**src/rtl/oflow_fe_stream_if.sv**
```systemverilog
// Handshake bundle for the optical-flow feature-extraction stream: the
// record input channel and the result output channel with its side-band outputs.
interface oflow_fe_stream_if #(
    parameter int COORD_W = 11,
    parameter int COLOR_W = 24,
    parameter int HIST_W  = 8,
    parameter int ID_W    = 6,
    parameter int BBOX_W  = 4*COORD_W + 2*COLOR_W + HIST_W
) ();
    // Record input channel.
    logic                   in_valid;
    logic                   in_ready;
    logic                   in_sof;
    logic [BBOX_W-1:0]      bbox;

    // Result output channel (FIFO head).
    logic                   out_valid;
    logic                   out_ready;
    logic [2*COORD_W-1:0]   cm_concate;
    logic [4*COORD_W-1:0]   position_concate;
    logic [COORD_W-1:0]     width;
    logic [COORD_W-1:0]     height;
    logic [COLOR_W-1:0]     color1;
    logic [COLOR_W-1:0]     color2;
    logic [HIST_W-1:0]      d_history;
    logic [ID_W-1:0]        obj_id;
    logic                   out_clipped;
    logic [7:0]             drop_count;

    // The block itself: consumes records, produces results.
    modport slave (
        input  in_valid, in_sof, bbox, out_ready,
        output in_ready, out_valid, cm_concate, position_concate, width, height,
               color1, color2, d_history, obj_id, out_clipped, drop_count
    );

    // The environment around the block: produces records, consumes results.
    modport master (
        output in_valid, in_sof, bbox, out_ready,
        input  in_ready, out_valid, cm_concate, position_concate, width, height,
               color1, color2, d_history, obj_id, out_clipped, drop_count
    );
endinterface

```
**src/rtl/oflow_fe_stream.sv**
```systemverilog
// Streaming feature extraction: registers each accepted bounding box (S1),
// then computes centre of mass and frame-clipped corners, tags a per-frame
// object ID and writes the result into a show-ahead output FIFO. Zero-size
// boxes are counted and discarded. Input credit is derived from FIFO
// occupancy plus the S1 slot so the FIFO can never overflow.
module oflow_fe_stream #(
    parameter int COORD_W    = 11,
    parameter int COLOR_W    = 24,
    parameter int HIST_W     = 8,
    parameter int FIFO_DEPTH = 4,
    parameter int FRAME_W    = 1920,
    parameter int FRAME_H    = 1080,
    parameter int ID_W       = 6,
    parameter int BBOX_W     = 4*COORD_W + 2*COLOR_W + HIST_W
) (
    input  logic              clk,
    input  logic              reset,
    oflow_fe_stream_if.slave  bus
);
    localparam int PTR_W   = $clog2(FIFO_DEPTH);
    localparam int CNT_W   = PTR_W + 1;
    localparam int ENTRY_W = 8*COORD_W + 2*COLOR_W + HIST_W + ID_W + 1;

    // Stage-1 and FIFO state.
    logic                   s1_valid_reg, s1_sof_reg;
    logic [BBOX_W-1:0]      s1_bbox_reg, s1_bbox_next;
    logic [CNT_W-1:0]       count_reg, count_next;
    logic [PTR_W-1:0]       wr_ptr_reg, rd_ptr_reg;
    logic [ID_W-1:0]        id_cnt_reg, id_cnt_next, id_base;
    logic [7:0]             drop_cnt_reg, drop_cnt_next, drop_base;
    logic                   in_ready_reg, in_ready_next;
    logic [ENTRY_W-1:0]     mem [FIFO_DEPTH];

    logic accept, push, pop, size_zero;

    // Unpacked S1 record fields.
    logic [COORD_W-1:0] f_x, f_y, f_w, f_h;
    logic [COLOR_W-1:0] f_c1, f_c2;
    logic [HIST_W-1:0]  f_hist;
    assign {f_x, f_y, f_w, f_h, f_c1, f_c2, f_hist} = s1_bbox_reg;

    // Per-axis view: index 0 is x/width, index 1 is y/height.
    logic [COORD_W-1:0] org_v [2];
    logic [COORD_W-1:0] ext_v [2];
    logic [COORD_W-1:0] cm_v  [2];
    logic [COORD_W-1:0] p1_v  [2];
    logic [COORD_W-1:0] p2_v  [2];
    logic [1:0]         clip_v;

    assign org_v[0] = f_x;
    assign org_v[1] = f_y;
    assign ext_v[0] = f_w;
    assign ext_v[1] = f_h;

    genvar gi;
    generate
        for (gi = 0; gi < 2; gi++) begin : g_axis
            localparam logic [COORD_W:0] LIM_E = (gi == 0) ? (COORD_W+1)'(FRAME_W - 1)
                                                            : (COORD_W+1)'(FRAME_H - 1);
            logic [COORD_W:0] a1, a2;
            // Far corner needs the extra bit: origin + extent can exceed the coordinate range.
            assign a1 = {1'b0, org_v[gi]};
            assign a2 = {1'b0, org_v[gi]} + {1'b0, ext_v[gi]} - (COORD_W+1)'(1);
            // Centre of mass wraps at the coordinate width and is never clipped.
            assign cm_v[gi]   = org_v[gi] + (ext_v[gi] >> 1);
            assign p1_v[gi]   = (a1 > LIM_E) ? LIM_E[COORD_W-1:0] : a1[COORD_W-1:0];
            assign p2_v[gi]   = (a2 > LIM_E) ? LIM_E[COORD_W-1:0] : a2[COORD_W-1:0];
            assign clip_v[gi] = (a1 > LIM_E) || (a2 > LIM_E);
        end
    endgenerate

    assign accept    = bus.in_valid && in_ready_reg;
    assign size_zero = (f_w == '0) || (f_h == '0);
    assign push      = s1_valid_reg && !size_zero;
    assign pop       = (count_reg != '0) && bus.out_ready;
    assign id_base   = s1_sof_reg ? '0 : id_cnt_reg;
    assign drop_base = s1_sof_reg ? 8'd0 : drop_cnt_reg;

    assign s1_bbox_next  = accept ? bus.bbox : s1_bbox_reg;
    assign count_next    = count_reg + CNT_W'(push) - CNT_W'(pop);
    // Credit looks at next-state occupancy, so a pop frees a slot one cycle later.
    assign in_ready_next = ({1'b0, count_next} + (CNT_W+1)'(accept)) < (CNT_W+1)'(FIFO_DEPTH);

    // Frame bookkeeping: object ID consumed only by written records, drops counted per frame.
    always_comb begin
        id_cnt_next   = id_cnt_reg;
        drop_cnt_next = drop_cnt_reg;
        if (s1_valid_reg) begin
            id_cnt_next   = push ? id_base + ID_W'(1) : id_base;
            drop_cnt_next = !size_zero ? drop_base :
                            (drop_base == 8'hFF) ? 8'hFF : drop_base + 8'd1;
        end
    end

    // Control state, cleared asynchronously so a reset flushes everything in flight.
    always_ff @(posedge clk or posedge reset) begin
        if (reset) begin
            s1_valid_reg <= 1'b0;
            s1_sof_reg   <= 1'b0;
            s1_bbox_reg  <= '0;
            count_reg    <= '0;
            wr_ptr_reg   <= '0;
            rd_ptr_reg   <= '0;
            id_cnt_reg   <= '0;
            drop_cnt_reg <= '0;
            in_ready_reg <= 1'b0;
        end else begin
            s1_valid_reg <= accept;
            s1_sof_reg   <= accept && bus.in_sof;
            s1_bbox_reg  <= s1_bbox_next;
            count_reg    <= count_next;
            wr_ptr_reg   <= push ? wr_ptr_reg + PTR_W'(1) : wr_ptr_reg;
            rd_ptr_reg   <= pop  ? rd_ptr_reg + PTR_W'(1) : rd_ptr_reg;
            id_cnt_reg   <= id_cnt_next;
            drop_cnt_reg <= drop_cnt_next;
            in_ready_reg <= in_ready_next;
        end
    end

    // FIFO storage write; contents need no reset because the head is gated by occupancy.
    always_ff @(posedge clk) begin
        if (push) begin
            mem[wr_ptr_reg] <= {cm_v[0], cm_v[1], p1_v[0], p1_v[1], p2_v[0], p2_v[1],
                                f_w, f_h, f_c1, f_c2, f_hist, id_base, |clip_v};
        end
    end

    // Show-ahead head: fields are zero whenever the FIFO is empty.
    logic [ENTRY_W-1:0] head;
    assign head = (count_reg != '0) ? mem[rd_ptr_reg] : '0;

    assign {bus.cm_concate, bus.position_concate, bus.width, bus.height,
            bus.color1, bus.color2, bus.d_history, bus.obj_id, bus.out_clipped} = head;
    assign bus.out_valid  = (count_reg != '0);
    assign bus.in_ready   = in_ready_reg;
    assign bus.drop_count = drop_cnt_reg;
endmodule

```
**src/flat_wrapper.sv**
```systemverilog
// flat-port wrapper written by rule: the top's interface ports become plain ports
module oflow_fe_stream_flat 
#(
    parameter int COORD_W    = 11,
    parameter int COLOR_W    = 24,
    parameter int HIST_W     = 8,
    parameter int FIFO_DEPTH = 4,
    parameter int FRAME_W    = 1920,
    parameter int FRAME_H    = 1080,
    parameter int ID_W       = 6,
    parameter int BBOX_W     = 4*COORD_W + 2*COLOR_W + HIST_W
)
  (clk, reset, bus_in_valid, bus_in_sof, bus_bbox, bus_out_ready, bus_in_ready, bus_out_valid, bus_cm_concate, bus_position_concate, bus_width, bus_height, bus_color1, bus_color2, bus_d_history, bus_obj_id, bus_out_clipped, bus_drop_count);
  oflow_fe_stream_if #(.COORD_W(COORD_W), .COLOR_W(COLOR_W), .HIST_W(HIST_W), .ID_W(ID_W), .BBOX_W(BBOX_W)) bus_i ();
  input  logic clk;
  input  logic reset;
  input wire logic [$bits(bus_i.in_valid)-1:0] bus_in_valid;
  input wire logic [$bits(bus_i.in_sof)-1:0] bus_in_sof;
  input wire logic [$bits(bus_i.bbox)-1:0] bus_bbox;
  input wire logic [$bits(bus_i.out_ready)-1:0] bus_out_ready;
  output wire logic [$bits(bus_i.in_ready)-1:0] bus_in_ready;
  output wire logic [$bits(bus_i.out_valid)-1:0] bus_out_valid;
  output wire logic [$bits(bus_i.cm_concate)-1:0] bus_cm_concate;
  output wire logic [$bits(bus_i.position_concate)-1:0] bus_position_concate;
  output wire logic [$bits(bus_i.width)-1:0] bus_width;
  output wire logic [$bits(bus_i.height)-1:0] bus_height;
  output wire logic [$bits(bus_i.color1)-1:0] bus_color1;
  output wire logic [$bits(bus_i.color2)-1:0] bus_color2;
  output wire logic [$bits(bus_i.d_history)-1:0] bus_d_history;
  output wire logic [$bits(bus_i.obj_id)-1:0] bus_obj_id;
  output wire logic [$bits(bus_i.out_clipped)-1:0] bus_out_clipped;
  output wire logic [$bits(bus_i.drop_count)-1:0] bus_drop_count;
  assign bus_i.in_valid = bus_in_valid;
  assign bus_i.in_sof = bus_in_sof;
  assign bus_i.bbox = bus_bbox;
  assign bus_i.out_ready = bus_out_ready;
  assign bus_in_ready = bus_i.in_ready;
  assign bus_out_valid = bus_i.out_valid;
  assign bus_cm_concate = bus_i.cm_concate;
  assign bus_position_concate = bus_i.position_concate;
  assign bus_width = bus_i.width;
  assign bus_height = bus_i.height;
  assign bus_color1 = bus_i.color1;
  assign bus_color2 = bus_i.color2;
  assign bus_d_history = bus_i.d_history;
  assign bus_obj_id = bus_i.obj_id;
  assign bus_out_clipped = bus_i.out_clipped;
  assign bus_drop_count = bus_i.drop_count;
  oflow_fe_stream #(.COORD_W(COORD_W), .COLOR_W(COLOR_W), .HIST_W(HIST_W), .FIFO_DEPTH(FIFO_DEPTH), .FRAME_W(FRAME_W), .FRAME_H(FRAME_H), .ID_W(ID_W), .BBOX_W(BBOX_W)) u_core (.clk(clk), .reset(reset), .bus(bus_i));
endmodule
```
**config.mk**
```make
export PLATFORM = ihp-sg13g2
export DESIGN_NAME = oflow_fe_stream_flat
export DESIGN_NICKNAME = d
export VERILOG_FILES = /design/src/rtl/oflow_fe_stream_if.sv /design/src/rtl/oflow_fe_stream.sv /design/src/flat_wrapper.sv
export SDC_FILE = /design/constraint.sdc
export NUM_CORES = 1
export LEC_CHECK = 0
export BUFFER_PORTS_ARGS = -buffer_cell sg13g2_buf_2
export CORE_ASPECT_RATIO = 1.2
export CORE_UTILIZATION = 25
export CTS_CLUSTER_SIZE = 5
export DETAILED_ROUTE_END_ITERATION = 10
export PLACE_DENSITY = 0.49
export SLEW_MARGIN = 20
export SYNTH_ARGS = -nofsm -noshare
export SYNTH_HDL_FRONTEND = slang
export SYNTH_SLANG_ARGS = --single-unit
```
**constraint.sdc**
```tcl
create_clock -name clk -period 3.9 [get_ports clk]
set_clock_uncertainty 0.2 [all_clocks]
set_input_delay 0.78 -clock clk [delete_from_list [all_inputs] [get_ports clk]]
set_output_delay 0.78 -clock clk [all_outputs]
set_load 0.02 [all_outputs]
```
==> results by group, run 1 <==
Run status
  – Status: finished with violations
  – Failing checks: fanout limit

Floorplan
  – I/O pins: 266
  – Starting Density: 25.1%
  – Die height: 593 um
  – FP Rows: 147
  – Die width: 500 um
  – Tap Count: 0
  – Die area: 296000 um^2
  – Core ar.: 258000 um^2

Clock network
  – Clock Sinks: 728
  – Worst-path clk slew: 0.02 ns
  – Hold_buf cts: 0
  – Worst-Skew Late Latency: 0.43 ns
  – Post-CTS Setup Bufs: 0
  – Clock Path Buffers: 4
  – Htree depth: 5
  – Post-CTS Resized: 0
  – Root Driver: buf_16
  – CTS tree: built
  – Num CTS Buffers: 195

Timing
  – Rel. slew slack: 75.8%
  – Final worst setup slack: 0.791 ns
  – Fin crit share: 79.7%
  – Slew Limit Fails: 0
  – Max-fanout violation count: 1
  – Worst-Margin Slew: 0.607 ns
  – RSZ-0062 raised after global routing: false
  – Min Tclk post-route: 3.11 ns
  – Final Hold Vio Count: 0
  – Setup violations, final: 0
  – Fmax: 0.322 GHz
  – Final TNS setup: 0 ns

Global routing
  – Vias in the first global route: 25.4k
  – Initial antenna violation count: 2
  – GR Overflow Total: 0
  – GRT Overall Usage: 6.11%
  – Global-route wire length before repair: 205 mm
  – Largest net degree at the start of global routing: 17

Synthesis
  – Yosys warns: 1
  – Top FF cell, synth: dfrbpq_1
  – Synth Instances: 2918
  – Post-synthesis area per instance: 22.2 um^2
  – Synthesized cell area: 64800 um^2
  – Seq/Total Area, Yosys: 55.1%
  – Yosys reg bits: 728
  – Post-synth cell types: 38

Placement
  – Pre-CTS WS: 0.902 ns
  – Hpwl dp: 110 mm
  – Area after DPL: 71100 um^2
  – GP Congestion: 0.483
  – IO Port Bufs: 265

Critical path
  – Worst path arrival time: 2.13 ns
  – Worst setup EP type: output pin
  – Max Fanout on Critical Path: 8
  – CP Class: reg -> out
  – Worst path cell trace: buf_1, buf_1, mux4_1, and2_1, buf_2
  – Setup crit start kind: flop
  – CP max stage delay: 0.43 ns
  – Slowest cell on the critical path: mux4_1
  – Worst EP required: 2.92 ns
  – Most common cell on crit path: buf_1
  – Worst path top cell family by delay: buffers and inverters
  – Worst Path Buf+Inv: 3

Power and ir drop
  – Worst vdd ir: 9130 uV
  – Leak: 11700 nW
  – Pwr per Cell Area: 480 nW/um^2

Route
  – DR WL Metal4: 1.05 mm
  – DRT Pass-1 Iters: 5
  – Vias: 23.4k
  – Avg WL per Cell: 35.6 um
  – Detail-routed via count per cell: 5.87
  – DR iter-0 viols: 958
  – DRC: 0
  – Final ANT Viol Nets: 0
  – WL Metal3: 65.2 mm
  – Wl on Metal2: 75.5 mm
  – Routed wire length: 142 mm

Layout
  – Layout cell share with drive strength beyond 1: 13.3%
  – Largest register FFs: 604
  – Post-layout nets: 4068
  – Area grow syn2layout: 24.5%
  – Post-Layout Inst Area: 80600 um^2

Run
  – Max Cap Viol: 0

Min path
  – Min-delay worst type: reg -> reg
==> placed cells by master, fill, tap and decap left out, drive strengths merged, types with 12 or more instances in the layout <==
master,instances
a21o,21
a21oi,67
a221oi,14
a22oi,14
and2,167
buf,801
dfrbpq,728
inv,40
mux2,527
mux4,151
nand2,231
nand2b,19
nand3,41
nand4,12
nor2,98
nor2b,14
nor3,19
nor4,20
o21ai,240
or2,21
tiehi,604
xnor2,81
xor2,20
==> layer usage <==
layer / track usage [%] / vias up / part of all wire, %
Metal1: - / 12500 / -
Metal2: 14.4 / 10700 / 53
Metal3: 10.3 / 162 / 46
Metal4: 0.0222 / 0 / 0.74
Metal5: 0 / - / 0
==> power by group <==
part,internal (mW),switching (mW)
Combinational,5.92,6.05
Sequential,14.6,1.29
Clock,7.77,3.00
==> cell usage after synthesis, types with 5 or more instances <==
cell type,count,share of area (%)
dfrbpq_1,728,55
mux2_1,527,15
buf_1,261,2.9
o21ai_1,240,3.4
nand2_1,227,2.5
and2_1,167,2.3
mux4_1,151,8.9
nor2_1,94,1.1
xnor2_1,81,1.8
a21oi_1,61,0.85
buf_2,58,0.81
nand3_1,41,0.57
inv_1,39,0.33
a21o_1,21,0.41
buf_4,21,0.47
or2_1,21,0.29
xor2_1,20,0.45
nand2b_1,19,0.27
nor4_1,17,0.29
a221oi_1,14,0.31
a22oi_1,14,0.23
nand4_1,12,0.20
nor2b_1,12,0.17
nor3_1,12,0.17
and3_1,9,0.18
nor3_2,7,0.18
a21oi_2,6,0.13
buf_8,6,0.22
or3_1,6,0.12
or4_1,5,0.11
==> cells by family after synthesis <==
| logic type | share of synthesized area [%] |
|---|---|
| compound gates | 5.31 |
| simple gates | 8.88 |
| other cells | 0.0112 |
| mux | 23.6 |
| flops | 55.1 |
| buf+inv | 4.82 |
| xor+xnor | 2.26 |
==> worst paths after layout <==
kind | cells after the start | end | startpoint | slack (ns)
min in group asynchronous | 3 | u_core.s1_sof_reg | reset | 0.97
worst max-delay path | 5 | bus_cm_concate[7] | u_core.rd_ptr_reg[0] | 0.79
max in group asynchronous | 5 | u_core.s1_bbox_reg[51] | reset | 1.95
worst min-delay path | 2 | u_core.mem[2][120] | u_core.mem[2][120] | 0.08
worst min register to register | 2 | u_core.mem[2][120] | u_core.mem[2][120] | 0.08
worst max register to register | 12 | u_core.mem[3][0] | u_core.s1_bbox_reg[57] | 1.00
==> final cells by class <==
cell class                 count  area, um^2
fill                       16500      177000
sequential                   728       35700
multi-input combinational   1803       26000
clock buffer                 209        9480
timing repair buffer         592        4870
tie                          604        4380
inverter                      39         212
antenna                        3        16.3
clock inverter                 1        7.26
==> metrics by stage <==
stage | hold WS [ns] | instances | total power, mW | utilization [%]
after floorplan | 0.0622 | 3521 | 24.2 | -
after global routing | 0.0912 | 3976 | 40.7 | 31.2
after CTS | 0.0817 | 3976 | 39.2 | 31.2
after global placement | 0.0705 | 3766 | 28.3 | 27.6
final | 0.0790 | 3979 | 38.7 | 31.3
after detailed placement | 0.0752 | 3766 | 28.3 | 27.6
==> tightest hold or removal path, delay by kind of cell, from the launching register on <==
kind | cells | cell delay, ns
DFF | 1 | 0.17
and+or+nand+nor | 1 | 0.04
AOI/OAI and AO/OA | 1 | 0.04
(Power assumes the default switching activity.)
==> inputs of run 2 (changes only) <==
--- a/config.mk
+++ b/config.mk
@@ -10,7 +10,7 @@
 export CORE_UTILIZATION = 25
 export CTS_CLUSTER_SIZE = 5
 export DETAILED_ROUTE_END_ITERATION = 10
-export PLACE_DENSITY = 0.49
+export PLACE_DENSITY = 0.51
 export SLEW_MARGIN = 20
 export SYNTH_ARGS = -nofsm -noshare
 export SYNTH_HDL_FRONTEND = slang
==> constraint.sdc (replaced) <==
create_clock -name clk -period 2.7 [get_ports clk]
set_clock_uncertainty 0.2 [all_clocks]
set_input_delay 0.54 -clock clk [delete_from_list [all_inputs] [get_ports clk]]
set_output_delay 0.54 -clock clk [all_outputs]
set_load 0.02 [all_outputs]
==> run 2 against run 1 <==
Compared with the run above:
- highest routed layer unchanged
- first-iteration DRC count is 0.84% lower
- sequential share of layout area is 1.9 points lower
- die area stayed put
- final area is 4.6% higher
- the flow still finishes with violations (fanout limit)
==> results by group, run 2 (same netlist as run 1, synthesis figures left out) <==
Run status
  – Status: finished with violations
  – Failing checks: fanout limit

Critical path
  – Setup crit start kind: flop
  – Worst reg2reg path depth: 13 (+1)
  – Worst EP required: 2.75 ns (-0.17 ns)
  – Worst path arrival time: 2.45 ns (+0.32 ns)
  – Max Fanout on Critical Path: 8 (unchanged)
  – CP Class: reg -> reg
  – Worst setup EP type: flop

Route
  – Vias: 23.9k (+2.3%)
  – Routed wire length: 143 mm (+0.93%)
  – DR iter-0 viols: 950 (-0.84%)
  – Detail-routed via count per cell: 5.72 (-2.6%)
  – Final ANT Viol Nets: 0 (unchanged)
  – Avg WL per Cell: 34.2 um (-3.9%)
  – DRC: 0 (unchanged)
  – DRT Pass-1 Iters: 4 (-1)

Clock network
  – Clock Sinks: 728 (unchanged)
  – Num CTS Buffers: 195 (unchanged)
  – CTS tree: built
  – Worst-path clk slew: 0.02 ns (about the same)
  – Clock Path Buffers: 4 (unchanged)
  – Root Driver: buf_16
  – Worst-Skew Late Latency: 0.48 ns (+0.05 ns)
  – Htree depth: 5 (unchanged)

Timing
  – Rel. slew slack: 81.3% (+5.5 points)
  – Fmax: 0.418 GHz
  – Setup violations, final: 0 (unchanged)
  – RSZ-0062 raised after global routing: true
  – Slew Limit Fails: 0 (unchanged)
  – Final Hold Vio Count: 0 (unchanged)
  – Fin crit share: 88.7%
  – Min Tclk post-route: 2.39 ns
  – Hold_ws: 0.0790 ns (+0.0000402 ns)
  – Final worst setup slack: 0.305 ns (-0.486 ns)
  – Max-fanout violation count: 1 (unchanged)
  – Final TNS setup: 0 ns (unchanged)
  – Worst-Margin Slew: 0.469 ns (-0.138 ns)

Layout
  – Core Util, Final: 32.7% (+1.4 points)
  – Largest register FFs: 604 (unchanged)
  – Diode count: 0 (-3)
  – Most common cell after layout, fill and taps aside: dfrbpq_1
  – Area grow syn2layout: 30.2%
  – Reg area: 35700 um^2 (about the same)
  – Multi-input gate area: 26000 um^2 (+0.24%)
  – Fill cells: 16.2k (-1.5%)
  – Layout cell share with drive strength beyond 1: 15.7% (+2.4 points)
  – Layout Cells excl Fill: 4180 (+5.1%)
  – Commonest non-fill, non-tap cells in the layout: dfrbpq_1, tiehi, mux2_1
  – Post-layout nets: 4272 (+5.0%)

Power and ir drop
  – Worst vdd ir: 22400 uV (+150%)
  – Leak: 11500 nW (-1.2%)
  – Psw: 15.1 mW (+46%)
  – Pwr per Cell Area: 675 nW/um^2 (+41%)
  – Combinational power share: 32.3% (+1.3 points)
  – Flop pwr share: 40.3% (-0.9 points)
  – Pint: 41.8 mW (+48%)
  – Switching part of the total: 26.5% (-0.19 points)
  – Clock power share: 27.3% (-0.6 points)

Global routing
  – Initial antenna violation count: 0 (-2)
  – Largest net degree at the start of global routing: 17 (unchanged)
  – GRT Overall Usage: 6.16% (+0.049 points)
  – Global-route wire length before repair: 207 mm (+1.3%)
  – Vias in the first global route: 25.9k (+2.0%)
  – GR Overflow Total: 0 (unchanged)

Floorplan
  – I/O pins: 266 (unchanged)
  – Die height: 593 um (unchanged)
  – Die width: 500 um (unchanged)
  – FP Rows: 147 (unchanged)
  – Starting Density: 25.1% (unchanged)
  – Core ar.: 258000 um^2 (unchanged)
  – Tap Count: 0 (unchanged)
  – Die area: 296000 um^2 (unchanged)

Placement
  – Pre-CTS WS: 0.0845 ns (-0.818 ns)
  – Dpl cells: 3834 (+1.8%)
  – Hpwl dp: 110 mm (about the same)
  – IO Port Bufs: 265 (unchanged)
  – GP Congestion: 0.485 (+0.48%)

Run
  – Max Cap Viol: 0 (unchanged)

Min path
  – Min-delay worst type: reg -> reg
  – Worst Hold Depth: 2 (unchanged)
## run 2: metrics by stage
step	instance area (um^2)	power, mW
after floorplan	69100	34.9
after global placement	72200	41.2
after detailed placement	72200	41.3
after CTS	82500	57.1
after global routing	84300	60.0
final	84300	56.9
## run 2: critical path, cell delays in order (launching register included)
cell and delay, ns:
dfrbpq_1 0.24, buf_2 0.16, or2_1 0.12, nand3b_1 0.11, nand3_1 0.11, buf_1 0.09, nand4_1 0.15, o21ai_1 0.21
mux2_1 0.21, nor4_1 0.16, nand3_1 0.11, buf_2 0.15, a21oi_2 0.14, o21ai_1 0.09
## run 2: path summary, 6_finish.rpt
check / from / end / slack (ns)
max: u_core.s1_bbox_reg[58] / u_core.mem[2][86] / 0.31
min reg2reg: u_core.mem[0][136] / u_core.mem[0][136] / 0.08
min: u_core.mem[0][136] / u_core.mem[0][136] / 0.08
max in group asynchronous: reset / u_core.s1_bbox_reg[55] / 0.92
min in group asynchronous: reset / u_core.s1_bbox_reg[21] / 0.63
max reg2reg: u_core.s1_bbox_reg[58] / u_core.mem[2][86] / 0.31
## run 2: layer usage
layer	global-route usage, %	vias up	wire [um]
Metal1	-	12900	-
Metal2	14.6	10900	76800
Metal3	10.4	173	65200
Metal4	0	0	1150
Metal5	0	-	0
## run 2: repair_timing
action                     in CTS  in global routing
gates cloned                    0                  0
hold buffers                   52                 62
setup endpoints to repair       5                245
hold endpoints to repair       52                 70
pin swaps                       0                 14
setup buffers                   0                 22
gates resized for setup         2                 92
## run 2: layout make-up
type | count | area share, %
timing repair buffer | 796 | 10.1
clock inverter | 1 | 0.00861
tie | 604 | 5.20
inverter | 39 | 0.254
clock buffer | 209 | 11.2
multi-input combinational | 1803 | 30.9
sequential | 728 | 42.3
## run 2: power groups by stage
stage	Combinational [mW]	Sequential, mW	Clock [mW]
floorplan	12.8	22.1	0
global placement	18.1	23.1	0
detailed placement	18.2	23.1	0
CTS	18.3	23.0	15.7
global route	20.3	23.4	16.3
finish	18.4	23.0	15.6
